This design was run with a modified .lib file in place of the original IHP SG13G2 PDK's. Gate delays, capacitances and power were changed (see the excerpt below), so these are not the results of the original IHP SG13G2. The PDK's .lef, .gds and wire RC files are unchanged.

--- src/rtl/instr_encoder_loader.sv ---
// Purpose : encodes RV32/RV64 instruction fields into 32-bit words and writes them to instruction memory.
// Latency : a word accepted at cycle N is written (mem_we) at cycle N+1; one word per two cycles.
// Backpres: in_ready is high only while waiting for a word; it drops during the write and after the session ends.
// Optional: define IMM_RANGE_CHECK_EN to flag immediates that do not fit their format (err_imm).
module instr_encoder_loader #(
  parameter int MEM_SIZE   = 512,
  parameter int MAX_WORDS  = MEM_SIZE,
  parameter int XLEN       = 32,
  parameter int ADDR_WIDTH = $clog2(MEM_SIZE)
) (
  input  logic                  clk,
  input  logic                  rst_n,
  input  logic                  start,
  input  logic                  in_valid,
  output logic                  in_ready,
  input  logic [6:0]            in_opcode,
  input  logic [4:0]            in_rd,
  input  logic [4:0]            in_rs1,
  input  logic [4:0]            in_rs2,
  input  logic [2:0]            in_funct3,
  input  logic [6:0]            in_funct7,
  input  logic [XLEN-1:0]       in_imm,
  input  logic                  in_last,
  output logic                  mem_we,
  output logic [ADDR_WIDTH-1:0] mem_addr,
  output logic [XLEN-1:0]       mem_wdata,
  output logic                  done,
  output logic [ADDR_WIDTH:0]   count,
  output logic                  err_opcode,
  output logic                  err_imm,
  output logic                  ovf
);

  typedef enum logic [6:0] {
    OP_I_TYPE_LOAD  = 7'h03,
    OP_I_TYPE_ARITH = 7'h13,
    OP_S_TYPE       = 7'h23,
    OP_R_TYPE       = 7'h33,
    OP_RV64_TYPE    = 7'h3B,
    OP_B_TYPE       = 7'h63,
    OP_J_TYPE       = 7'h6F
  } opcode_e;

  typedef logic [4:0] reg_addr_t;

  localparam logic [2:0]  F3_SLL     = 3'b001;
  localparam logic [2:0]  F3_SRL_SRA = 3'b101;
  localparam logic [31:0] NOP_WORD   = 32'h0000_0013;

  localparam logic [ADDR_WIDTH:0] MAX_CNT = (ADDR_WIDTH+1)'(MAX_WORDS);

  typedef enum logic [1:0] {
    ST_IDLE   = 2'd0,
    ST_ACCEPT = 2'd1,
    ST_WRITE  = 2'd2,
    ST_DONE   = 2'd3
  } state_e;

  state_e                r_state;
  logic                  r_in_ready;
  logic                  r_mem_we;
  logic [ADDR_WIDTH-1:0] r_mem_addr;
  logic [XLEN-1:0]       r_mem_wdata;
  logic                  r_done;
  logic [ADDR_WIDTH-1:0] r_waddr;
  logic [ADDR_WIDTH:0]   r_count;
  logic                  r_last;
  logic                  r_err_opcode;
  logic                  r_err_imm;
  logic                  r_ovf;

  reg_addr_t             w_rd;
  reg_addr_t             w_rs1;
  reg_addr_t             w_rs2;
  logic [31:0]           w_enc;
  logic                  w_op_bad;
  logic                  w_imm_bad;
  logic                  w_is_shift;
  logic [ADDR_WIDTH:0]   w_count_inc;

  assign w_rd        = in_rd;
  assign w_rs1       = in_rs1;
  assign w_rs2       = in_rs2;
  assign w_is_shift  = (in_opcode == OP_I_TYPE_ARITH) &&
                       ((in_funct3 == F3_SLL) || (in_funct3 == F3_SRL_SRA));
  assign w_count_inc = r_count + (ADDR_WIDTH+1)'(1);

  // Format selection: pack the fields of the presented instruction into one 32-bit word
  always_comb begin
    w_enc    = NOP_WORD;
    w_op_bad = 1'b0;
    case (in_opcode)
      OP_R_TYPE, OP_RV64_TYPE:
        w_enc = {in_funct7, w_rs2, w_rs1, in_funct3, w_rd, in_opcode};
      OP_I_TYPE_LOAD, OP_I_TYPE_ARITH: begin
        if (w_is_shift)
          w_enc = {in_funct7, in_imm[4:0], w_rs1, in_funct3, w_rd, in_opcode};
        else
          w_enc = {in_imm[11:0], w_rs1, in_funct3, w_rd, in_opcode};
      end
      OP_S_TYPE:
        w_enc = {in_imm[11:5], w_rs2, w_rs1, in_funct3, in_imm[4:0], in_opcode};
      OP_B_TYPE:
        w_enc = {in_imm[12], in_imm[10:5], w_rs2, w_rs1, in_funct3,
                 in_imm[4:1], in_imm[11], in_opcode};
      OP_J_TYPE:
        w_enc = {in_imm[20], in_imm[10:1], in_imm[11], in_imm[19:12], w_rd, in_opcode};
      default: begin
        w_enc    = NOP_WORD;
        w_op_bad = 1'b1;
      end
    endcase
  end

`ifdef IMM_RANGE_CHECK_EN
  localparam logic signed [XLEN-1:0] IMM12_MIN = XLEN'(-2048);
  localparam logic signed [XLEN-1:0] IMM12_MAX = XLEN'(2047);
  localparam logic signed [XLEN-1:0] SHAMT_MIN = XLEN'(0);
  localparam logic signed [XLEN-1:0] SHAMT_MAX = XLEN'(31);
  localparam logic signed [XLEN-1:0] BOFF_MIN  = XLEN'(-4096);
  localparam logic signed [XLEN-1:0] BOFF_MAX  = XLEN'(4094);
  localparam logic signed [XLEN-1:0] JOFF_MIN  = XLEN'(-1048576);
  localparam logic signed [XLEN-1:0] JOFF_MAX  = XLEN'(1048574);

  logic signed [XLEN-1:0] w_simm;
  assign w_simm = in_imm;

  // Immediate range check: flag values the chosen format cannot represent (the word is still truncated and written)
  always_comb begin
    w_imm_bad = 1'b0;
    case (in_opcode)
      OP_I_TYPE_LOAD, OP_I_TYPE_ARITH: begin
        if (w_is_shift)
          w_imm_bad = (w_simm < SHAMT_MIN) || (w_simm > SHAMT_MAX);
        else
          w_imm_bad = (w_simm < IMM12_MIN) || (w_simm > IMM12_MAX);
      end
      OP_S_TYPE:
        w_imm_bad = (w_simm < IMM12_MIN) || (w_simm > IMM12_MAX);
      OP_B_TYPE:
        w_imm_bad = (w_simm < BOFF_MIN) || (w_simm > BOFF_MAX) || in_imm[0];
      OP_J_TYPE:
        w_imm_bad = (w_simm < JOFF_MIN) || (w_simm > JOFF_MAX) || in_imm[0];
      default:
        w_imm_bad = 1'b0;
    endcase
  end
`else
  // Without the range check the upper immediate bits are simply dropped by the formats
  logic w_unused_imm;
  assign w_unused_imm = ^in_imm[XLEN-1:21];
  assign w_imm_bad    = 1'b0;
`endif

  // Session FSM: start -> accept one word -> write it -> repeat until last or word limit -> done pulse
  always_ff @(posedge clk) begin
    if (!rst_n) begin
      r_state      <= ST_IDLE;
      r_in_ready   <= 1'b0;
      r_mem_we     <= 1'b0;
      r_mem_addr   <= '0;
      r_mem_wdata  <= '0;
      r_done       <= 1'b0;
      r_waddr      <= '0;
      r_count      <= '0;
      r_last       <= 1'b0;
      r_err_opcode <= 1'b0;
      r_err_imm    <= 1'b0;
      r_ovf        <= 1'b0;
    end else begin
      r_mem_we <= 1'b0;
      r_done   <= 1'b0;
      case (r_state)
        ST_IDLE, ST_DONE: begin
          if (start) begin
            r_state      <= ST_ACCEPT;
            r_in_ready   <= 1'b1;
            r_waddr      <= '0;
            r_count      <= '0;
            r_err_opcode <= 1'b0;
            r_err_imm    <= 1'b0;
            r_ovf        <= 1'b0;
          end else begin
            r_state <= ST_IDLE;
          end
        end
        ST_ACCEPT: begin
          if (in_valid && r_in_ready) begin
            r_state     <= ST_WRITE;
            r_in_ready  <= 1'b0;
            r_mem_we    <= 1'b1;
            r_mem_addr  <= r_waddr;
            r_mem_wdata <= XLEN'(w_enc);
            r_last      <= in_last;
            if (w_op_bad)  r_err_opcode <= 1'b1;
            if (w_imm_bad) r_err_imm    <= 1'b1;
          end
        end
        ST_WRITE: begin
          r_waddr <= r_waddr + ADDR_WIDTH'(1);
          r_count <= w_count_inc;
          if (r_last || (w_count_inc == MAX_CNT)) begin
            // Hitting the word limit without a last marker is an overflow; the session closes either way
            r_state <= ST_DONE;
            r_done  <= 1'b1;
            if (!r_last) r_ovf <= 1'b1;
          end else begin
            r_state    <= ST_ACCEPT;
            r_in_ready <= 1'b1;
          end
        end
        default: begin
          r_state    <= ST_IDLE;
          r_in_ready <= 1'b0;
        end
      endcase
    end
  end

  assign in_ready   = r_in_ready;
  assign mem_we     = r_mem_we;
  assign mem_addr   = r_mem_addr;
  assign mem_wdata  = r_mem_wdata;
  assign done       = r_done;
  assign count      = r_count;
  assign err_opcode = r_err_opcode;
  assign err_imm    = r_err_imm;
  assign ovf        = r_ovf;

endmodule

--- config.mk ---
export PLATFORM = ihp-sg13g2
export DESIGN_NAME = instr_encoder_loader
export DESIGN_NICKNAME = d
export VERILOG_FILES = /design/src/rtl/instr_encoder_loader.sv
export SDC_FILE = /design/constraint.sdc
export NUM_CORES = 1
export LEC_CHECK = 0
export BUFFER_PORTS_ARGS = -buffer_cell sg13g2_buf_2
export CAP_MARGIN = 30
export CORE_MARGIN = 20
export CORE_UTILIZATION = 45
export DETAILED_ROUTE_END_ITERATION = 8
export LIB_FILES = /design/modified/sg13g2_stdcell_typ_1p20V_25C.lib
export PLACE_DENSITY = 0.82
export SLEW_MARGIN = 20
export SYNTH_ARGS = -nofsm -noshare
export SYNTH_HDL_FRONTEND = slang
export SYNTH_SLANG_ARGS = --single-unit
--- constraint.sdc ---
create_clock -name clk -period 3.7 [get_ports clk]
set_clock_uncertainty 0.1 [all_clocks]
set_input_delay 0.185 -clock clk [delete_from_list [all_inputs] [get_ports clk]]
set_output_delay 0.185 -clock clk [all_outputs]
set_load 0.1 [all_outputs]
--- ihp-sg13g2_excerpts/config.mk ---
# Some lines of ihp-sg13g2/config.mk
# The design's config.mk overrides what is set with ?=.
export DONT_USE_CELLS += \
sg13g2_lgcp_1 \
sg13g2_sighold \
sg13g2_slgcp_1 \
sg13g2_dfrbp_2
export IO_PLACER_V ?= Metal2
export IO_PLACER_H ?= Metal3
export CORE_MARGIN ?= 17.5
export PLACE_DENSITY ?= 0.65
export MIN_ROUTING_LAYER    ?= Metal2
export MAX_ROUTING_LAYER    ?= Metal5
--- ihp-sg13g2_excerpts/tech.lef ---
# Some lines of ihp-sg13g2/lef/sg13g2_tech.lef
LAYER Metal2
  TYPE ROUTING ;
  DIRECTION VERTICAL ;
  PITCH 0.48 ;
  WIDTH 0.20 ;
END Metal2
LAYER Metal3
  TYPE ROUTING ;
  DIRECTION HORIZONTAL ;
  PITCH 0.42 ;
  WIDTH 0.20 ;
END Metal3
LAYER Metal4
  TYPE ROUTING ;
  DIRECTION VERTICAL ;
  PITCH 0.48 ;
  WIDTH 0.20 ;
END Metal4
LAYER Metal5
  TYPE ROUTING ;
  DIRECTION HORIZONTAL ;
  PITCH 0.42 ;
  WIDTH 0.20 ;
END Metal5
# Some lines of ihp-sg13g2/lef/sg13g2_stdcell.lef
SITE CoreSite
  CLASS CORE ;
  SIZE 0.48 BY 3.78 ;
END CoreSite
--- ihp-sg13g2_excerpts/setRC.tcl ---
# Some lines of ihp-sg13g2/setRC.tcl
# Resistance in kohm and capacitance in pF, per um of wire. Final timing uses extracted values instead.
set_layer_rc -layer Metal2 -resistance 2.53519E-03 -capacitance 1.69121E-04
set_layer_rc -layer Metal3 -resistance 1.54329E-03 -capacitance 1.82832E-04
set_layer_rc -layer Metal4 -resistance 6.31424E-04 -capacitance 1.66454E-04
set_layer_rc -layer Metal5 -resistance 6.84051E-04 -capacitance 8.57431E-05
set_wire_rc -signal -resistance 2.07259E-03 -capacitance 1.73072E-04
set_wire_rc -clock -resistance 2.48603E-03 -capacitance 1.44812E-04
--- ihp-sg13g2_excerpts/modified/cells.lib ---
/* modified .lib: these are not the original PDK's values */
/* Excerpt of the modified library that the flow read. Cells: for some kinds of gate, the type with
   the most total area after synthesis of the first run. It also covers part of the worst setup path
   after synthesis of the first run. Delay tables are given for some arcs of that path, cut to the
   rows and columns near its slews and loads. The other tables are samples, cut to their first index
   points. Everything else is left out. */
/* /design/modified/sg13g2_stdcell_typ_1p20V_25C.lib (modified) */
library (sg13g2_stdcell_typ_1p20V_25C) {
  delay_model : table_lookup;
  capacitive_load_unit (1,pf);
  leakage_power_unit : "1pW";
  time_unit : "1ns";
  voltage_unit : "1V";
  nom_voltage : 1.2;
  power_lut_template (POWER_7x7ds1) {
    variable_1 : input_transition_time;
    variable_2 : total_output_net_capacitance;
  }
  lu_table_template (TIMING_DELAY_7x7ds1) {
    variable_1 : input_net_transition;
    variable_2 : total_output_net_capacitance;
  }
  power_lut_template (passive_POWER_7x1ds1) {
    variable_1 : input_transition_time;
  }
  cell (sg13g2_a21oi_1) {
    area : 9.072;
    cell_leakage_power : 244.981;
    pin (Y) {
      direction : "output";
      function : "!((A1*A2)+B1)";
      timing () {
        related_pin : "A1";
        timing_sense : negative_unate;
        timing_type : combinational;
        cell_rise (TIMING_DELAY_7x7ds1) {
          index_1 ("0.0186, 0.0966, 0.174");
          index_2 ("0.001, 0.0234");
          values ( \
            "0.0520703, 0.19836", \
            "0.0806391, 0.23439", \
            "0.0962776, 0.264682" \
          );
        }
      }
      internal_power () {
        related_pin : "B1";
        rise_power (POWER_7x7ds1) {
          index_1 ("0.0186, 0.0966");
          index_2 ("0.001, 0.0234, 0.039");
          values ( \
            "0.00143311, 0.00171904, 0.00169266", \
            "0.00139512, 0.00156001, 0.0015907" \
          );
        }
      }
    }
    pin (A1) {
      direction : "input";
      capacitance : 0.00298378;
      rise_capacitance : 0.00295606;
      fall_capacitance : 0.0030115;
    }
    pin (A2) {
      direction : "input";
      capacitance : 0.003019;
      rise_capacitance : 0.00306486;
      fall_capacitance : 0.00297313;
    }
    pin (B1) {
      direction : "input";
      capacitance : 0.00284951;
      rise_capacitance : 0.00291931;
      fall_capacitance : 0.00277971;
    }
  }
  cell (sg13g2_and2_1) {
    area : 9.072;
    cell_leakage_power : 225.68;
    pin (X) {
      direction : "output";
      function : "(A*B)";
      timing () {
        related_pin : "A";
        timing_sense : positive_unate;
        timing_type : combinational;
        cell_rise (TIMING_DELAY_7x7ds1) {
          index_1 ("0.0186, 0.0966");
          index_2 ("0.001, 0.0234, 0.039");
          values ( \
            "0.10475, 0.21343, 0.28248", \
            "0.15561, 0.265827, 0.334758" \
          );
        }
      }
    }
    pin (A) {
      direction : "input";
      capacitance : 0.00315277;
      rise_capacitance : 0.00315502;
      fall_capacitance : 0.00315052;
    }
    pin (B) {
      direction : "input";
      capacitance : 0.00314479;
      rise_capacitance : 0.00321098;
      fall_capacitance : 0.0030786;
    }
  }
  cell (sg13g2_buf_1) {
    area : 7.2576;
    cell_leakage_power : 136.793;
    pin (X) {
      direction : "output";
      function : "A";
    }
    pin (A) {
      direction : "input";
      capacitance : 0.0026708;
      rise_capacitance : 0.00270542;
      fall_capacitance : 0.00263618;
    }
  }
  cell (sg13g2_buf_2) {
    area : 9.072;
    pin (X) {
      direction : "output";
      function : "A";
      timing () {
        related_pin : "A";
        timing_sense : positive_unate;
        timing_type : combinational;
        cell_fall (TIMING_DELAY_7x7ds1) {
          index_1 ("0.0186, 0.0966, 0.174");
          index_2 ("0.001, 0.0468");
          values ( \
            "0.103781, 0.208366", \
            "0.165459, 0.272253", \
            "0.206009, 0.316042" \
          );
        }
      }
    }
    pin (A) {
      direction : "input";
      capacitance : 0.00309073;
      rise_capacitance : 0.00314234;
      fall_capacitance : 0.00303911;
    }
  }
  cell (sg13g2_dfrbpq_1) {
    area : 48.9888;
    cell_leakage_power : 648.355;
    pin (Q) {
      direction : "output";
      function : "IQ";
      timing () {
        related_pin : "CLK";
        timing_sense : non_unate;
        timing_type : rising_edge;
        cell_rise (TIMING_DELAY_7x7ds1) {
          index_1 ("0.0186, 0.0966");
          index_2 ("0.0648, 0.108, 0.18");
          values ( \
            "0.548889, 0.743743, 1.0684", \
            "0.610673, 0.805655, 1.13052" \
          );
        }
      }
    }
    pin (CLK) {
      direction : "input";
      capacitance : 0.00404373;
      rise_capacitance : 0.00433525;
      fall_capacitance : 0.00370363;
      internal_power () {
        rise_power (passive_POWER_7x1ds1) {
          index_1 ("0.0186, 0.0966, 0.174");
          values ( \
            "0.0127038, 0.0122596, 0.0122899" \
          );
        }
      }
    }
    pin (D) {
      direction : "input";
      capacitance : 0.00207265;
      rise_capacitance : 0.00205791;
      fall_capacitance : 0.00208739;
    }
    pin (RESET_B) {
      direction : "input";
      capacitance : 0.00742652;
      rise_capacitance : 0.00744102;
      fall_capacitance : 0.00741443;
    }
    ff (IQ,IQN) {
      clear : "RESET_B'";
      clocked_on : "CLK";
      next_state : "D";
    }
  }
  cell (sg13g2_inv_1) {
    area : 5.4432;
    cell_leakage_power : 114.036;
    pin (Y) {
      direction : "output";
      function : "!(A)";
      timing () {
        related_pin : "A";
        timing_sense : negative_unate;
        timing_type : combinational;
        cell_rise (TIMING_DELAY_7x7ds1) {
          index_1 ("0.0186, 0.0966, 0.174");
          index_2 ("0.001, 0.0234");
          values ( \
            "0.0341374, 0.140929", \
            "0.0661234, 0.211449", \
            "0.0821024, 0.26731" \
          );
        }
      }
    }
    pin (A) {
      direction : "input";
      capacitance : 0.00441587;
      rise_capacitance : 0.00449557;
      fall_capacitance : 0.00433619;
    }
  }
  cell (sg13g2_mux2_1) {
    area : 18.144;
    cell_leakage_power : 302.997;
    pin (X) {
      direction : "output";
      function : "(!S*A0)+(S*A1)";
      timing () {
        related_pin : "A0";
        timing_sense : positive_unate;
        timing_type : combinational;
        cell_rise (TIMING_DELAY_7x7ds1) {
          index_1 ("0.0186, 0.0966");
          index_2 ("0.001, 0.0234");
          values ( \
            "0.136084, 0.257728", \
            "0.197257, 0.319473" \
          );
        }
      }
    }
    pin (A0) {
      direction : "input";
      capacitance : 0.00297519;
      rise_capacitance : 0.00302062;
      fall_capacitance : 0.00292975;
    }
    pin (A1) {
      direction : "input";
      capacitance : 0.00308653;
      rise_capacitance : 0.00313178;
      fall_capacitance : 0.00304128;
    }
    pin (S) {
      direction : "input";
      capacitance : 0.00540383;
      rise_capacitance : 0.00545335;
      fall_capacitance : 0.00535431;
    }
  }
  cell (sg13g2_nand2_1) {
    area : 7.2576;
    cell_leakage_power : 188.49;
    pin (Y) {
      direction : "output";
      function : "!(A*B)";
      timing () {
        related_pin : "A";
        timing_sense : negative_unate;
        timing_type : combinational;
        cell_fall (TIMING_DELAY_7x7ds1) {
          index_1 ("0.6408, 1.263");
          index_2 ("0.001, 0.0234");
          values ( \
            "0.162357, 0.509587", \
            "0.214386, 0.68753" \
          );
        }
      }
    }
    pin (A) {
      direction : "input";
      capacitance : 0.00317452;
      rise_capacitance : 0.0032204;
      fall_capacitance : 0.00312864;
    }
    pin (B) {
      direction : "input";
      capacitance : 0.00327593;
      rise_capacitance : 0.00340563;
      fall_capacitance : 0.00314622;
    }
  }
  cell (sg13g2_nor2_1) {
    area : 7.2576;
    cell_leakage_power : 171.652;
    pin (Y) {
      direction : "output";
      function : "!(A+B)";
    }
    pin (A) {
      direction : "input";
      capacitance : 0.00340556;
      rise_capacitance : 0.00337364;
      fall_capacitance : 0.00343748;
    }
    pin (B) {
      direction : "input";
      capacitance : 0.00326935;
      rise_capacitance : 0.0033519;
      fall_capacitance : 0.00318678;
    }
  }
  cell (sg13g2_nor2_2) {
    area : 10.8864;
    pin (Y) {
      direction : "output";
      function : "!(A+B)";
      timing () {
        related_pin : "B";
        timing_sense : negative_unate;
        timing_type : combinational;
        cell_rise (TIMING_DELAY_7x7ds1) {
          index_1 ("0.0186, 0.0966, 0.174");
          index_2 ("0.001, 0.0234");
          values ( \
            "0.0363413, 0.116201", \
            "0.0603543, 0.155893", \
            "0.0727108, 0.189087" \
          );
        }
      }
    }
    pin (A) {
      direction : "input";
      capacitance : 0.00649972;
      rise_capacitance : 0.00644851;
      fall_capacitance : 0.00655092;
    }
    pin (B) {
      direction : "input";
      capacitance : 0.00627684;
      rise_capacitance : 0.00644125;
      fall_capacitance : 0.00611241;
    }
  }
  cell (sg13g2_o21ai_1) {
    area : 9.072;
    cell_leakage_power : 295.071;
    pin (Y) {
      direction : "output";
      function : "!((A1+A2)*B1)";
      timing () {
        related_pin : "A2";
        timing_sense : negative_unate;
        timing_type : combinational;
        cell_rise (TIMING_DELAY_7x7ds1) {
          index_1 ("0.0186, 0.0966");
          index_2 ("0.001, 0.0234");
          values ( \
            "0.10761, 0.39811", \
            "0.161731, 0.463665" \
          );
        }
      }
      internal_power () {
        related_pin : "B1";
        rise_power (POWER_7x7ds1) {
          index_1 ("0.0186, 0.0966");
          index_2 ("0.001, 0.0234, 0.039");
          values ( \
            "0.00186423, 0.00242956, 0.00242117", \
            "0.00169541, 0.00216974, 0.00221264" \
          );
        }
      }
    }
    pin (A1) {
      direction : "input";
      capacitance : 0.00367499;
      rise_capacitance : 0.00377596;
      fall_capacitance : 0.00357402;
    }
    pin (A2) {
      direction : "input";
      capacitance : 0.00364125;
      rise_capacitance : 0.00384502;
      fall_capacitance : 0.00343749;
    }
    pin (B1) {
      direction : "input";
      capacitance : 0.0034985;
      rise_capacitance : 0.00359659;
      fall_capacitance : 0.00340041;
    }
  }
  cell (sg13g2_or2_1) {
    area : 9.072;
    pin (X) {
      direction : "output";
      function : "(A+B)";
      timing () {
        related_pin : "B";
        timing_sense : positive_unate;
        timing_type : combinational;
        cell_fall (TIMING_DELAY_7x7ds1) {
          index_1 ("0.174, 0.3294");
          index_2 ("0.001, 0.0234, 0.039");
          values ( \
            "0.17018, 0.251443, 0.295504", \
            "0.210192, 0.295107, 0.339435" \
          );
        }
      }
    }
    pin (A) {
      direction : "input";
      capacitance : 0.00254281;
      rise_capacitance : 0.00253308;
      fall_capacitance : 0.00255254;
    }
    pin (B) {
      direction : "input";
      capacitance : 0.00236603;
      rise_capacitance : 0.00241943;
      fall_capacitance : 0.00231263;
    }
  }
  cell (sg13g2_or2_2) {
    area : 10.8864;
    cell_leakage_power : 198.38;
    pin (X) {
      direction : "output";
      function : "(A+B)";
    }
    pin (A) {
      direction : "input";
      capacitance : 0.00252977;
      rise_capacitance : 0.0025177;
      fall_capacitance : 0.00254185;
    }
    pin (B) {
      direction : "input";
      capacitance : 0.00235214;
      rise_capacitance : 0.00240611;
      fall_capacitance : 0.00229816;
    }
  }
  cell (sg13g2_tiehi) {
    area : 7.2576;
    cell_leakage_power : 105.68;
    pin (L_HI) {
      direction : "output";
      function : "1";
    }
  }
  cell (sg13g2_xnor2_1) {
    area : 14.5152;
    cell_leakage_power : 496.656;
    pin (Y) {
      direction : "output";
      function : "!(A^B)";
      timing () {
        related_pin : "A";
        timing_sense : non_unate;
        timing_type : combinational;
        cell_rise (TIMING_DELAY_7x7ds1) {
          index_1 ("0.0186, 0.0966");
          index_2 ("0.001, 0.0234");
          values ( \
            "0.0712589, 0.244204", \
            "0.107339, 0.286344" \
          );
        }
      }
    }
    pin (A) {
      direction : "input";
      capacitance : 0.00843268;
      rise_capacitance : 0.00848247;
      fall_capacitance : 0.0083829;
    }
    pin (B) {
      direction : "input";
      capacitance : 0.00763247;
      rise_capacitance : 0.00766441;
      fall_capacitance : 0.00760052;
    }
  }
}
Results with the modified .lib:
---- After elaboration in Yosys (flattened, before gate mapping) ----
Index checks and enable logic that the tools add are counted.
operators by class
  $add $sub $neg .......................... 2
  muxes and demuxes ....................... 23
  eq/ne operators ......................... 19
  reduce and logical (&&, ||, !) cells .... 18
operators by type and width
  operator                 number
  $pmux W32 S5             1
  $mux W32                 1
  $eq A7 B6 Y1 const B     3
  $pmux W10 S2             1
  $pmux W9 S2              1
  $eq A7 B7 Y1 const B     2
  $ne A2 B2 Y1 const B     6
  $mux W1                  11
  $add A10 B1 Y10 const B  1
  $eq A10 B10 Y1 const B   1
  $mux W10                 1
  $add A9 B1 Y9 const B    1
  $mux W9                  1
  $reduce_and A2 Y1        4
  $reduce_and A4 Y1        2
  $eq A7 B2 Y1 const B     1
  $eq A7 B5 Y1 const B     1
  $reduce_or A7 Y1         1
  $pmux W2 S3              1
  $reduce_or A2 Y1         3
  $eq A2 B2 Y1 const B     2
  $mux W2                  2
  $pmux W1 S2              2
  $reduce_bool A2 Y1       2
  other kinds (8)          10
word-level totals
  word-level logic and storage cells ...... 73
  output and inout port bits .............. 57
  register bits after elaboration ......... 68

---- Longest topological paths before layout ----
Gate-level depths: netlist of the first run.
  word-level depth ........................ 5
  gate-level depth with buffers ........... 8
  mapped depth without buffers ............ 5

---- Worst setup path after synthesis of the first run ----
No wires, ideal clock.
  kind .................................... register -> register
  start point ............................. reg r_in_ready, in the netlist in_ready
  end point ............................... reg r_mem_wdata[12], in the netlist mem_wdata[12]
  data required time ...................... 3.355 ns
  arrival time ............................ 2.009 ns
  setup time .............................. 0.245 ns
  path buffers ............................ 2
  period minus slack after synthesis ...... 2.354 ns
  cell stages (with the launch flop) ...... 8
  setup slack ............................. 1.346 ns
  cell sequence ........................... dfrbpq_1 nand2_1 or2_1 buf_4 nor2_2 nand3_1 buf_2 o21ai_1
between the ends
  longest elaborated chain between the ends .. 2
ends and longest elaborated chain
  element                      line  source
  start, declared              60    logic r_in_ready;
  start signal, assigned       159   r_in_ready <= 1'b0;
  start signal, assigned       177   r_in_ready <= 1'b1;
  start signal, assigned       190   r_in_ready <= 1'b0;
  $logic_and A1 B1 Y1          188   if (in_valid && r_in_ready) begin
  $reduce_and A2 Y1 (no line)  --
  end signal, assigned         193   r_mem_wdata <= XLEN'(w_enc);
  end, declared                63    logic [XLEN-1:0] r_mem_wdata;
No other way between the ends.
A chain may end at the register's enable or synchronous reset.

---- Worst setup path after layout of the first run ----
  start point ............................. in in_opcode[5]
  end point ............................... reg r_mem_wdata[30], in the netlist mem_wdata[30]
between the ends
  longest elaborated chain between the ends .. 4
ends and longest elaborated chain
  element              line    source
  start, declared      16      input logic [6:0] in_opcode,
  $eq A7 B5 Y1         84, 92
  $logic_and A1 B1 Y1  84      assign w_is_shift = (in_opcode == OP_I_TYPE_ARITH) &&
  $mux W32             96      if (w_is_shift)
  $pmux W32 S5 *       92      case (in_opcode)
Mark *: on every way between the ends. The rest lies on a longest branch, timed or not.

---- Use of the excerpt's cells after synthesis of the first run ----
cells by type
  library cell      number  total area (sq um)
  dfrbpq_1          67      3282.2
  o21ai_1           48      435.5
  a21oi_1           46      417.3
  nand2_1           40      290.3
  nor2_1            30      217.7
  buf_1             17      123.4
  inv_1             20      108.9
  and2_1            9       81.6
  buf_2             4       36.3
  mux2_1            2       36.3
  xnor2_1           2       29.0
  nor2_2            2       21.8
  or2_2             2       21.8
  or2_1             2       18.1
  tiehi             1       7.3
  other types (22)  110     1374.7
  total             402     6502.2

---- Cell delays on the worst setup path before layout of the first run ----
No wires, ideal clock.
start of the path
  kind .................................... register -> register
  launch clock arrival .................... 0.0000 ns
arc by arc
  library cell  pins      edge in and out  slew at the input (ns)  fanout  load capacitance (pF)  cell delay (ns)
  dfrbpq_1      CLK to Q  rise to rise     0.0000                  3       0.1064                 0.7216
  nand2_1       A to Y    rise to fall     0.7101                  3       0.0114                 0.3352
  or2_1         B to X    fall to fall     0.2736                  1       0.0042                 0.2077
  buf_4         A to X    fall to fall     0.0477                  6       0.0207                 0.1532
  nor2_2        B to Y    fall to rise     0.0538                  2       0.0055                 0.0645
  nand3_1       C to Y    rise to fall     0.0549                  1       0.0030                 0.1225
  buf_2         A to X    fall to fall     0.1013                  8       0.0275                 0.2298
  o21ai_1       A2 to Y   fall to rise     0.0948                  1       0.0021                 0.1748
end of the path
  arrival time ............................ 2.0093 ns
  data required time ...................... 3.3550 ns
  setup slack ............................. 1.3457 ns

Results with the modified .lib:
==> results of run 1 <==
## worst reg2reg max path, delay by kind of cell (launching register included)
kind,cells,stage delay (ns)
and+or+nand+nor,3,0.58
DFF,1,0.41
buffers and inverters,4,2.11
AOI/OAI and AO/OA,1,0.09
## power by group through the flow
stage	clock network, W	registers [W]	logic (W)
detailed placement	0	0.00116	0.000144
global route	0.000723	0.00114	0.000191
finish	0.000673	0.00114	0.000179
global placement	0	0.00116	0.000141
CTS	0.000688	0.00114	0.000174
floorplan	0	0.00120	0.0000619
## flip-flops by register name, indices dropped and copies added, names as in the netlist
register,count
r_state,2
r_last,1
r_waddr,9
mem_addr,9
mem_we,1
in_ready,1
mem_wdata,31
count,10
done,1
err_opcode,1
ovf,1
## metal layers
metal   GRT usage [%]  share of wire [%]  wire, um
Metal2           24.6                 57      9400
Metal3           12.3                 40      6650
Metal4              0                3.0       492
Metal5              0                  0         0
## metrics by stage
step | utilization (%) | hold WS, ns | std cells | setup slack, ns | power [W]
final | 65.8 | 0.0250 | 672 | 0.138 | 0.00199
after global routing | 65.8 | 0.0307 | 672 | 0.00538 | 0.00205
after CTS | 65.8 | 0.0264 | 672 | 0.269 | 0.00200
after detailed placement | 55.8 | 0.377 | 584 | 1.13 | 0.00131
after global placement | 55.8 | 0.367 | 584 | 1.20 | 0.00130
after floorplan | - | 0.244 | 468 | 1.35 | 0.00126
## kinds of logic (layout without fill, tap and decap cells)
| logic type | after synthesis | count (layout) | share of synthesized area [%] |
|---|---|---|---|
| DFF | 67 | 67 | 50.5 |
| other | 2 | 68 | 0.223 |
| muxes | 2 | 2 | 0.558 |
| AOI/OAI and AO/OA | 132 | 132 | 20.4 |
| and+or+nand+nor | 147 | 147 | 20.1 |
| buffers and inverters | 50 | 254 | 7.79 |
| xor gates and xnor gates | 2 | 2 | 0.446 |
## worst max-delay path by stage
stage                  from       endpoint  slack (ns)  cells past startpoint
6_report       in_opcode[5]  mem_wdata[30]        0.14                     10
5_1_grt        in_opcode[5]  mem_wdata[30]       0.005                     10
4_1_cts          r_state[1]  mem_wdata[30]        0.27                      8
3_5_place_dp   in_opcode[5]  mem_wdata[15]        1.13                      8
3_3_place_gp   in_opcode[5]  mem_wdata[16]        1.20                      8
2_1_floorplan      in_ready  mem_wdata[12]        1.35                      7
## Yosys cell counts (all sizes together)
| cell | count |
|---|---|
| and4 | 2 |
| a21o | 14 |
| nand3b | 6 |
| or3 | 1 |
| a221oi | 9 |
| buf | 30 |
| o21ai | 48 |
| nor3 | 8 |
| nor2b | 9 |
| nand4 | 3 |
| tiehi | 1 |
| and2 | 9 |
| nand2 | 40 |
| dfrbpq | 67 |
| or4 | 1 |
| tielo | 1 |
| nor4 | 5 |
| a22oi | 15 |
| a21oi | 46 |
| inv | 20 |
| nor2 | 32 |
| nand2b | 5 |
| nand3 | 16 |
| or2 | 4 |
| and3 | 6 |
| mux2 | 2 |
| xnor2 | 2 |
## final cells by class
cell class	count	share of cell area, %
Clock buffer	17	4.23
Clock inverter	13	0.764
Inverter	20	1.18
Multi-Input combinational cell	283	29.2
Sequential cell	67	35.4
Tie cell	68	5.33
Timing Repair Buffer	204	23.9
## what timing repair did
item / CTS / global route
hold endpoints to repair: 33 / 0
setup endpoints to repair: 0 / 0
hold buffers: 58 / 0
==> PnR_summary.wiki, run 1 <==
{| class="wikitable"
! Metric !! Value
|-
| Flop and latch count out of synthesis || 67
|-
| LEAKAGE || 607 nW
|-
| Clock buffers created by TritonCTS || 17
|-
| Standard cell area after detailed placement || 0.00785 mm2
|-
| Placeable core area || 0.0141 mm2
|-
| Number of setup violations in the final report || 0
|-
| Cells traversed along the worst timing path || dlygate4sd3_1 -> buf_2 -> buf_1 -> nor2b_2 -> nand2_1 -> o21ai_1 -> a221oi_1 -> dlygate4sd3_1 -> nor2_1 -> dlygate4sd3_1
|-
| Row Count || 31
|-
| Synth Instances || 402
|-
| VDD IR-drop max || 0.00316 V
|-
| Number of post-CTS setup repair buffers || 0
|-
| Average via count per standard cell || 5.47
|-
| Unrepaired setup endpoints after global routing || no
|-
| HPWL after detailed placement || 11,800 um
|-
| Overflow left after global routing || 0
|-
| Worst Path Required || 4.07 ns
|-
| H-tree depth || 4
|-
| Antenna diode count || 0
|-
| Critical hold path startpoint || in_valid
|-
| Top-Level Pins || 126
|-
| Max-slew headroom at the worst pin || 75.1%
|-
| Element type at the critical path end || flop
|-
| Port Buffer Count || 113
|-
| Clock Sinks || 67
|-
| Slowest cell on the critical path || sg13g2_dlygate4sd3_1
|-
| Total count of max-transition violations in the final report || 0
|-
| Setup slack on the worst flop-to-flop path || 0.22 ns
|-
| Share of power burned in registers || 57.2%
|-
| Average size of a mapped cell || 16.2 um2
|-
| Result of the run || complete, but fails checks
|-
| Final standard cell area without fillers || 0.00926 mm2
|-
| Count of routing violations after the opening detailed-route iteration || 263
|-
| Crit path max fanout || 8
|-
| Path type of the worst min-delay path || in -> reg
|-
| Clock group share of total power || 33.8%
|-
| Gp weighted congestion || 0.596
|-
| Hold Vio Cnt, Final || 0
|-
| All-layer global routing usage || 8.86%
|-
| Cells resized by post-CTS repair || 0
|-
| Cell type with the largest total area after synthesis || sg13g2_dfrbpq_1
|-
| ANT nets after route || 0
|-
| Worst setup SP type || primary input
|-
| Sw Ratio || 19.3%
|-
| Via count || 3,676
|-
| Worst-skew pair later-pin latency || 0.66 ns
|-
| Antenna violations before repair || 0
|-
| Max-fanout violation count || 1
|-
| Chip Width || 160 um
|-
| Filler cells || 725
|-
| Wire length of the first global-routing pass || 25,600 um
|-
| Power share of the combinational group || 9.0%
|-
| Number of remaining DRC errors || 0
|-
| Cells taking the most area after synthesis || sg13g2_dfrbpq_1, sg13g2_o21ai_1, sg13g2_a21oi_1
|-
| Detailed Route WL || 16,500 um
|-
| Multi-input logic area || 0.00270 mm2
|-
| Max cap viols || 0
|-
| Distinct cell type count after synthesis || 37
|-
| Reg-to-reg critical path endpoint || mem_wdata[30]
|-
| Vias in the first global route || 3,751
|-
| Netlist area before placement || 0.00650 mm2
|-
| Internal Power || 0.00161 W
|-
| Fraction of the yosys area taken by sequential cells || 50.5%
|-
| Power per cell area || 215 mW/mm2
|-
| Leading cell type in the layout, fill and taps excluded || sg13g2_buf_2
|-
| Clock Path Buffers || 2
|-
| Minimum period implied by the final worst setup slack || 3.56 ns
|-
| Source of the worst register-to-register timing path || r_state[1]
|-
| Die outline height || 160 um
|-
| Final worst-path cycle share || 96.3%
|-
| Routed length per placed instance || 24.6 um
|-
| Number of tap cells inserted || 0
|-
| Switching power of the nets || 0.000383 W
|-
| Fraction of final layout cells with drive strength greater than 1 || 20.5%
|-
| Top library cells by usage in the layout, fill and taps aside || sg13g2_buf_2, sg13g2_dfrbpq_1, sg13g2_tiehi, sg13g2_dlygate4sd3_1, sg13g2_o21ai_1
|-
| First-pass iteration count of the detailed router || 4
|-
| Worst endpoint data arrival time || 3.93 ns
|-
| Count of buffering cells on the critical path with inverters included || 5
|-
| Effective utilization at floorplan || 46.2%
|-
| Critical path class || in -> reg
|-
| Area Growth Syn to Fin || 42.4%
|-
| Max frequency || 281 MHz
|-
| Buffer cell driving the clock tree root || sg13g2_buf_4
|-
| Area share of the largest cell type after synthesis || 50.5%
|-
| Number of nets in the layout || 730
|-
| Largest net degree at the start of global routing || 17
|-
| Slew @ Worst Pin || 0.624 ns
|-
| Worst hold path stage count || 4
|-
| Area enclosed by the die boundary || 0.0257 mm2
|-
| Longest individual stage delay on the worst path || 0.78 ns
|-
| Number of warning messages in the yosys log || 1
|-
| Endpoint, Worst Hold || mem_we
|-
| Combined flip-flop and latch cell area || 0.00328 mm2
|-
| Cell with the most instances on the worst path || sg13g2_dlygate4sd3_1
|-
| CTS clk-pin slew, worst paths || 0.07 ns
|-
| Cell count of the worst reg-to-reg path || 8
|-
| Final setup TNS || 0 ns
|-
| TritonCTS clock tree || built
|-
| Family with the most delay on the worst path || buffers and inverters
|-
| Violations in the final reports || fanout limit
|}
Power figures use the tool's default switching activity.
==> run 2: changes to the inputs <==
Settings changed: ABC_AREA set to 1, PLACE_DENSITY 0.82 to 0.83.
Results with the modified .lib:
==> PnR_summary.wiki, run 2 <==
{| class="wikitable"
! Metric !! Value
|-
| Worst setup SP type || primary input
|-
| Longest individual stage delay on the worst path || 0.69 ns (-0.09 ns)
|-
| Path type of the worst min-delay path || in -> reg
|-
| Area enclosed by the die boundary || 0.0246 mm2 (-4.2%)
|-
| Fin worst setup slack || 0.422 ns (+0.284 ns)
|-
| Number of remaining DRC errors || 0 (unchanged)
|-
| Crit path max fanout || 4 (-4)
|-
| Area Growth Syn to Fin || 47.8%
|-
| Worst-skew pair later-pin latency || 0.66 ns (about the same)
|-
| Max-slew headroom at the worst pin || 76.0% (+0.91 points)
|-
| Top-Level Pins || 126 (unchanged)
|-
| Metal4 Usage GRT || 0.283% (+0.28 points)
|-
| Placeable core area || 0.0132 mm2 (-5.9%)
|-
| Routed length per placed instance || 22.8 um (-7.4%)
|-
| HPWL after detailed placement || 11,400 um (-3.9%)
|-
| ANT nets after route || 0 (unchanged)
|-
| Largest net degree at the start of global routing || 17 (unchanged)
|-
| Mux share of post-synthesis cell area || 0% (-0.56 points)
|-
| Overflow left after global routing || 0 (unchanged)
|-
| Chip Width || 157 um (-2.1%)
|-
| Vias in the first global route || 3,578 (-4.6%)
|-
| Final setup TNS || 0 ns (unchanged)
|-
| Clock buffers created by TritonCTS || 17 (unchanged)
|-
| Slowest cell on the critical path || sg13g2_dlygate4sd3_1
|-
| Max frequency || 305 MHz (+8.7%)
|-
| Max-fanout violation count || 1 (unchanged)
|-
| GRT Max-Usage Layer || Metal2
|-
| Distinct cell type count after synthesis || 25 (-32%)
|-
| Total count of max-transition violations in the final report || 0 (unchanged)
|-
| Antenna diode count || 0 (unchanged)
|-
| Main combinational cell family by area after synthesis || simple AND/OR/NAND/NOR gates
|-
| Fraction of final layout cells with drive strength greater than 1 || 20.4% (-0.10 points)
|-
| Power per cell area || 215 mW/mm2 (+0.16%)
|-
| Unrepaired setup endpoints after global routing || no
|-
| Sw Ratio || 18.4% (-0.81 points)
|-
| Power share of the combinational group || 7.8% (-1.2 points)
|-
| Prevailing post-synth register cell || sg13g2_dfrbpq_1
|-
| Violations in the final reports || fanout limit
|-
| Average size of a mapped cell || 14.7 um2 (-9.4%)
|-
| Average via count per standard cell || 5.19 (-5.0%)
|-
| Metal3 wire length || 6300 um (-5.3%)
|-
| Port Buffer Count || 113 (unchanged)
|-
| Netlist area before placement || 0.00614 mm2 (-5.6%)
|-
| Cells traversed along the worst timing path || dlygate4sd3_1 -> buf_2 -> nor2_1 -> nand2_1 -> nor3_1 -> inv_1 -> a21oi_1 -> nor2_1 -> inv_1 -> a21oi_1 -> dlygate4sd3_1 -> a21oi_1 -> dlygate4sd3_1
|-
| Metal3 layer usage reported by global route || 12.6% (+0.31 points)
|-
| Switching power of the nets || 0.000360 W (-6.0%)
|-
| Effective utilization at floorplan || 46.4% (+0.17 points)
|-
| Internal Power || 0.00159 W (-0.85%)
|-
| Hold Vio Cnt, Final || 0 (unchanged)
|-
| Number of cells in the finished layout apart from fillers || 690 (+2.7%)
|-
| Max cap viols || 0 (unchanged)
|-
| TritonCTS clock tree || built
|-
| Antenna violations before repair || 0 (unchanged)
|-
| Number of tap cells inserted || 0 (unchanged)
|-
| Routed Metal4 length || 480 um (-2.4%)
|-
| Compound-cell area share of the yosys netlist || 13.5% (-6.9 points)
|-
| Leading cell type in the layout, fill and taps excluded || sg13g2_buf_2
|-
| VDD IR-drop max || 0.00927 V (+190%)
|-
| Result of the run || complete, but fails checks
|-
| Gp weighted congestion || 0.602 (+1.1%)
|-
| Via count || 3,584 (-2.5%)
|-
| Clock Sinks || 67 (unchanged)
|-
| Number of warning messages in the yosys log || 1 (unchanged)
|-
| Share of power burned in registers || 57.9% (+0.7 points)
|-
| H-tree depth || 4 (unchanged)
|-
| CTS clk-pin slew, worst paths || 0.07 ns (about the same)
|-
| Count of routing violations after the opening detailed-route iteration || 186 (-29%)
|-
| Number of setup violations in the final report || 0 (unchanged)
|-
| Die outline height || 157 um (-2.1%)
|-
| GRT Metal2 Usage || 23.7% (-0.94 points)
|-
| LEAKAGE || 555 nW (-8.6%)
|-
| Overall power consumption || 0.00195 W (-1.8%)
|-
| Placed insts || 602 (+3.1%)
|-
| Element type at the critical path end || flop
|-
| Clock Path Buffers || 2 (unchanged)
|-
| Synth Instances || 419 (+4.2%)
|-
| Row Count || 30 (-3.2%)
|-
| Setup slack after placement || 1.23 ns (+0.0950 ns)
|-
| Slew @ Worst Pin || 0.601 ns (-0.0228 ns)
|-
| Number of nets in the layout || 748 (+2.5%)
|-
| All-layer global routing usage || 8.81% (-0.050 points)
|-
| Minimum period implied by the final worst setup slack || 3.28 ns (-0.284 ns)
|-
| Final worst-path cycle share || 88.6% (-7.7 points)
|-
| Cells taking the most area after synthesis || sg13g2_dfrbpq_1, sg13g2_nor2_1, sg13g2_a21oi_1
|-
| Number of post-CTS setup repair buffers || 0 (unchanged)
|-
| Area share of the largest cell type after synthesis || 53.5% (+3.0 points)
|-
| Buffer cell driving the clock tree root || sg13g2_buf_4
|-
| Flop and latch count out of synthesis || 67 (unchanged)
|-
| Clock group share of total power || 34.3% (+0.5 points)
|-
| Largest register FFs || 31 (unchanged)
|-
| Wire length of the first global-routing pass || 24,200 um (-5.4%)
|-
| Synthesized-area fraction occupied by and/or/nand/nor cells || 25.0% (+4.9 points)
|-
| Critical path class || in -> reg
|-
| Cell type with the largest total area after synthesis || sg13g2_dfrbpq_1
|-
| Most frequent cell after synthesis || sg13g2_dfrbpq_1
|-
| Worst Path Required || 4.06 ns (about the same)
|-
| First-pass iteration count of the detailed router || 4 (unchanged)
|-
| Top cell types by occurrence after synthesis || sg13g2_dfrbpq_1, sg13g2_nor2_1, sg13g2_inv_1
|-
| Xor and xnor fraction of the mapped netlist area || 0% (-0.45 points)
|-
| Worst endpoint data arrival time || 3.63 ns (-0.30 ns)
|-
| Metal2 routed wirelength after detailed routing || 8950 um (-4.8%)
|-
| Fraction of the yosys area taken by sequential cells || 53.5% (+3.0 points)
|-
| Top library cells by usage in the layout, fill and taps aside || sg13g2_buf_2, sg13g2_inv_1, sg13g2_dfrbpq_1, sg13g2_tiehi, sg13g2_nor2_1
|-
| Detailed Route WL || 15,700 um (-4.9%)
|}
==> run 2: cell types whose count changed after synthesis, sizes merged, moves of 8 or more <==
cell / before / now
nor2b: 9 / 22
a21o: 14 / 1
and2: 9 / 1
nor2: 32 / 67
o21ai: 48 / 11
buf: 30 / 15
nand3: 16 / 5
nor3: 8 / 37
a22oi: 15 / 29
inv: 20 / 64
==> run 2: cell type report <==
cell class / count / area (um2)
tie: 68 / 494
sequential: 67 / 3280
fill: 619 / 4150
timing repair buffer: 190 / 2110
clock buffer: 17 / 392
multi-input combinational: 271 / 2370
inverter: 64 / 359
clock inverter: 13 / 70.8
==> run 2: worst max-delay path: cells and delay by family <==
kind                   cells  cell delay (ns)
and+or+nand+nor            4             0.67
buffers and inverters      6             2.43
AOI/OAI and AO/OA          3             0.34
==> run 2: routing by layer <==
layer,share of wire (%),vias up
Metal5,0,-
Metal4,3.1,0
Metal3,40,104
Metal2,57,1598
Metal1,-,1882
==> run 2: logic make-up (layout without fill, tap and decap cells) <==
kind of cell	Yosys count	in the layout
AND/OR/NAND/NOR	187	187
AO/OA/AOI/OAI	84	84
buffers and inverters	79	284
flip-flops	67	67
other	2	68
==> run 2: timing repair <==
item	in CTS	in global routing
endpoints found under the hold margin	32	0
resized for setup	0	0
endpoints found under the setup margin	0	0
hold buffers	58	0
==> run 2: power by group through the flow <==
stage / clock network [W] / registers, W / logic, W
detailed placement: 0 / 0.00116 / 0.000118
CTS: 0.000682 / 0.00113 / 0.000149
global route: 0.000715 / 0.00113 / 0.000162
finish: 0.000669 / 0.00113 / 0.000152
global placement: 0 / 0.00116 / 0.000116
floorplan: 0 / 0.00119 / 0.0000439
==> run 2: worst paths after layout <==
path	startpoint	to	slack, ns	depth (start not counted)
min reg2reg	r_waddr[8]	r_waddr[8]	0.39	2
max	in_opcode[6]	mem_wdata[31]	0.42	13
max reg2reg	r_state[0]	mem_wdata[31]	0.54	10
min	in_opcode[4]	mem_wdata[2]	0.08	6
==> run 2: per-stage QoR <==
step / cell area, um2 / utilization [%] / hold slack [ns]
3_3_place_gp: 7660 / 57.9 / 0.343
2_1_floorplan: 6620 / - / 0.242
6_report: 9070 / 68.6 / 0.0841
3_5_place_dp: 7660 / 57.9 / 0.353
4_1_cts: 9070 / 68.6 / 0.0376
5_1_grt: 9070 / 68.6 / 0.0734
==> run 3: changes to the inputs <==
Settings changed: RECOVER_POWER set to 50.
Results with the modified .lib:
==> PnR_summary.wiki, run 3 (synthesized netlist as in run 2, its figures left out) <==
{| class="wikitable"
! Metric !! Value
|-
| Result of the run || complete, but fails checks
|-
| Violations in the final reports || fanout limit
|-
| Area enclosed by the die boundary || 0.0246 mm2 (unchanged)
|-
| Buffer cell driving the clock tree root || sg13g2_buf_4
|-
| LEAKAGE || 553 nW (-0.22%)
|-
| Path type of the worst min-delay path || in -> reg
|-
| Routed length per placed instance || 22.8 um (-0.11%)
|-
| Worst setup SP type || flop
|-
| Leading cell type in the layout, fill and taps excluded || sg13g2_buf_1
|-
| Worst endpoint data arrival time || 3.72 ns (+0.09 ns)
|-
| Critical path class || reg -> reg
|-
| Number of tap cells inserted || 0 (unchanged)
|-
| Final worst-path cycle share || 90.8% (+2.2 points)
|-
| GRT Metal2 Usage || 23.7% (unchanged)
|-
| Antenna violations before repair || 0 (unchanged)
|-
| Detailed Route WL || 15,700 um (-0.11%)
|-
| Die outline height || 157 um (unchanged)
|-
| Top-Level Pins || 126 (unchanged)
|-
| Unrepaired setup endpoints after global routing || no
|-
| Clock Sinks || 67 (unchanged)
|-
| Worst-skew pair later-pin latency || 0.66 ns (about the same)
|-
| Max frequency || 298 MHz (-2.4%)
|-
| HPWL after detailed placement || 11,400 um (unchanged)
|-
| Count of routing violations after the opening detailed-route iteration || 181 (-2.7%)
|-
| Vias in the first global route || 3,578 (unchanged)
|-
| Gp weighted congestion || 0.602 (unchanged)
|-
| Average via count per standard cell || 5.19 (-0.11%)
|-
| Setup slack after placement || 1.23 ns (unchanged)
|-
| Wire length of the first global-routing pass || 24,200 um (unchanged)
|-
| Hold Vio Cnt, Final || 0 (unchanged)
|-
| VDD IR-drop max || 0.00952 V (+2.8%)
|-
| Port Buffer Count || 113 (unchanged)
|-
| Slowest cell on the critical path || sg13g2_dlygate4sd3_1
|-
| Antenna diode count || 0 (unchanged)
|-
| Cells traversed along the worst timing path || inv_1 -> nor2_2 -> inv_1 -> nor2_1 -> inv_2 -> buf_1 -> a21oi_1 -> dlygate4sd3_1 -> a21oi_1 -> dlygate4sd3_1
|-
| Number of remaining DRC errors || 0 (unchanged)
|-
| Placeable core area || 0.0132 mm2 (unchanged)
|-
| Number of post-CTS setup repair buffers || 0 (unchanged)
|-
| Effective utilization at floorplan || 46.4% (unchanged)
|-
| Metal4 Usage GRT || 0.283% (unchanged)
|-
| Area Growth Syn to Fin || 46.1%
|-
| Slew @ Worst Pin || 0.757 ns (+0.156 ns)
|-
| Chip Width || 157 um (unchanged)
|-
| Number of nets in the layout || 748 (unchanged)
|-
| Largest net degree at the start of global routing || 17 (unchanged)
|-
| Crit path max fanout || 8 (+4)
|-
| Fin worst setup slack || 0.341 ns (-0.0817 ns)
|-
| Longest individual stage delay on the worst path || 0.68 ns (about the same)
|-
| Family with the most delay on the worst path || buffers and inverters
|-
| Element type at the critical path end || flop
|-
| Cells resized by post-CTS repair || 0 (unchanged)
|-
| TritonCTS clock tree || built
|-
| Clock buffers created by TritonCTS || 17 (unchanged)
|-
| Largest register FFs || 31 (unchanged)
|-
| Metal3 layer usage reported by global route || 12.6% (unchanged)
|-
| Fraction of final layout cells with drive strength greater than 1 || 12.2% (-8.3 points)
|-
| Row Count || 30 (unchanged)
|-
| All-layer global routing usage || 8.81% (unchanged)
|-
| Overflow left after global routing || 0 (unchanged)
|-
| Max cap viols || 0 (unchanged)
|-
| ANT nets after route || 0 (unchanged)
|-
| Top library cells by usage in the layout, fill and taps aside || sg13g2_buf_1, sg13g2_inv_1, sg13g2_dfrbpq_1, sg13g2_tiehi, sg13g2_nor2_1
|-
| Worst Path Required || 4.06 ns (about the same)
|-
| H-tree depth || 4 (unchanged)
|-
| Clock Path Buffers || 2 (unchanged)
|-
| Via count || 3,580 (-0.11%)
|-
| Max-slew headroom at the worst pin || 69.8% (-6.2 points)
|-
| Power per cell area || 217 mW/mm2 (+1.0%)
|-
| Total count of max-transition violations in the final report || 0 (unchanged)
|-
| First-pass iteration count of the detailed router || 4 (unchanged)
|-
| Number of setup violations in the final report || 0 (unchanged)
|-
| Filler cells || 654 (+5.7%)
|-
| CTS clk-pin slew, worst paths || 0.07 ns (about the same)
|-
| GRT Max-Usage Layer || Metal2
|-
| Minimum period implied by the final worst setup slack || 3.36 ns (+0.0817 ns)
|-
| Final setup TNS || 0 ns (unchanged)
|-
| Max-fanout violation count || 1 (unchanged)
|-
| Count of buffering cells on the critical path with inverters included || 6 (unchanged)
|}
## run 3: worst paths after layout
path                 from       endpoint  slack (ns)  depth (start not counted)
min reg2reg    r_waddr[8]     r_waddr[8]        0.38                          2
max            r_state[0]  mem_wdata[31]        0.34                         10
min          in_opcode[4]   mem_wdata[2]        0.09                          6
max reg2reg    r_state[0]  mem_wdata[31]        0.34                         10
## run 3: worst min-delay path, delay by kind of cell
kind,cells,cell delay (ns)
and+or+nand+nor,4,0.41
buffers and inverters,2,0.20
## run 3: area by class of cell
type / count / area (um2) / share of cell area [%]
sequential: 67 / 3280 / 36.6
timing repair buffer: 190 / 2010 / 22.4
multi-input combinational: 271 / 2360 / 26.3
clock inverter: 13 / 70.8 / 0.789
clock buffer: 17 / 392 / 4.37
inverter: 64 / 359 / 4.01
tie: 68 / 494 / 5.50
## run 3: where the power goes
| group | switching, W | internal, W | total [W] |
|---|---|---|---|
| clock | 0.000264 | 0.000404 | 0.000669 |
| combinational | 0.0000915 | 0.0000583 | 0.000150 |
| sequential | 0.00000403 | 0.00113 | 0.00113 |
| total | 0.000360 | 0.00159 | 0.00195 |
## run 3: metal layers
layer	vias up	wire length [um]
Metal5	-	0
Metal4	0	458
Metal3	92	6330
Metal2	1606	8920
Metal1	1882	-
## run 3: repair_timing
item                       in CTS  in global routing
hold buffers                   58                  0
hold endpoints to repair       32                  0
setup endpoints to repair       0                  0
## run 3: through the flow
| step | cells | instance area, um2 | power (W) | hold WS [ns] | util (%) |
|---|---|---|---|---|---|
| 2_1_floorplan | 485 | 6620 | 0.00123 | 0.242 | - |
| 6_report | 690 | 8970 | 0.00195 | 0.0863 | 67.8 |
| 3_3_place_gp | 602 | 7660 | 0.00127 | 0.343 | 57.9 |
| 3_5_place_dp | 602 | 7660 | 0.00128 | 0.353 | 57.9 |
| 5_1_grt | 690 | 8970 | 0.00200 | 0.0739 | 67.8 |
| 4_1_cts | 690 | 9070 | 0.00196 | 0.0376 | 68.6 |
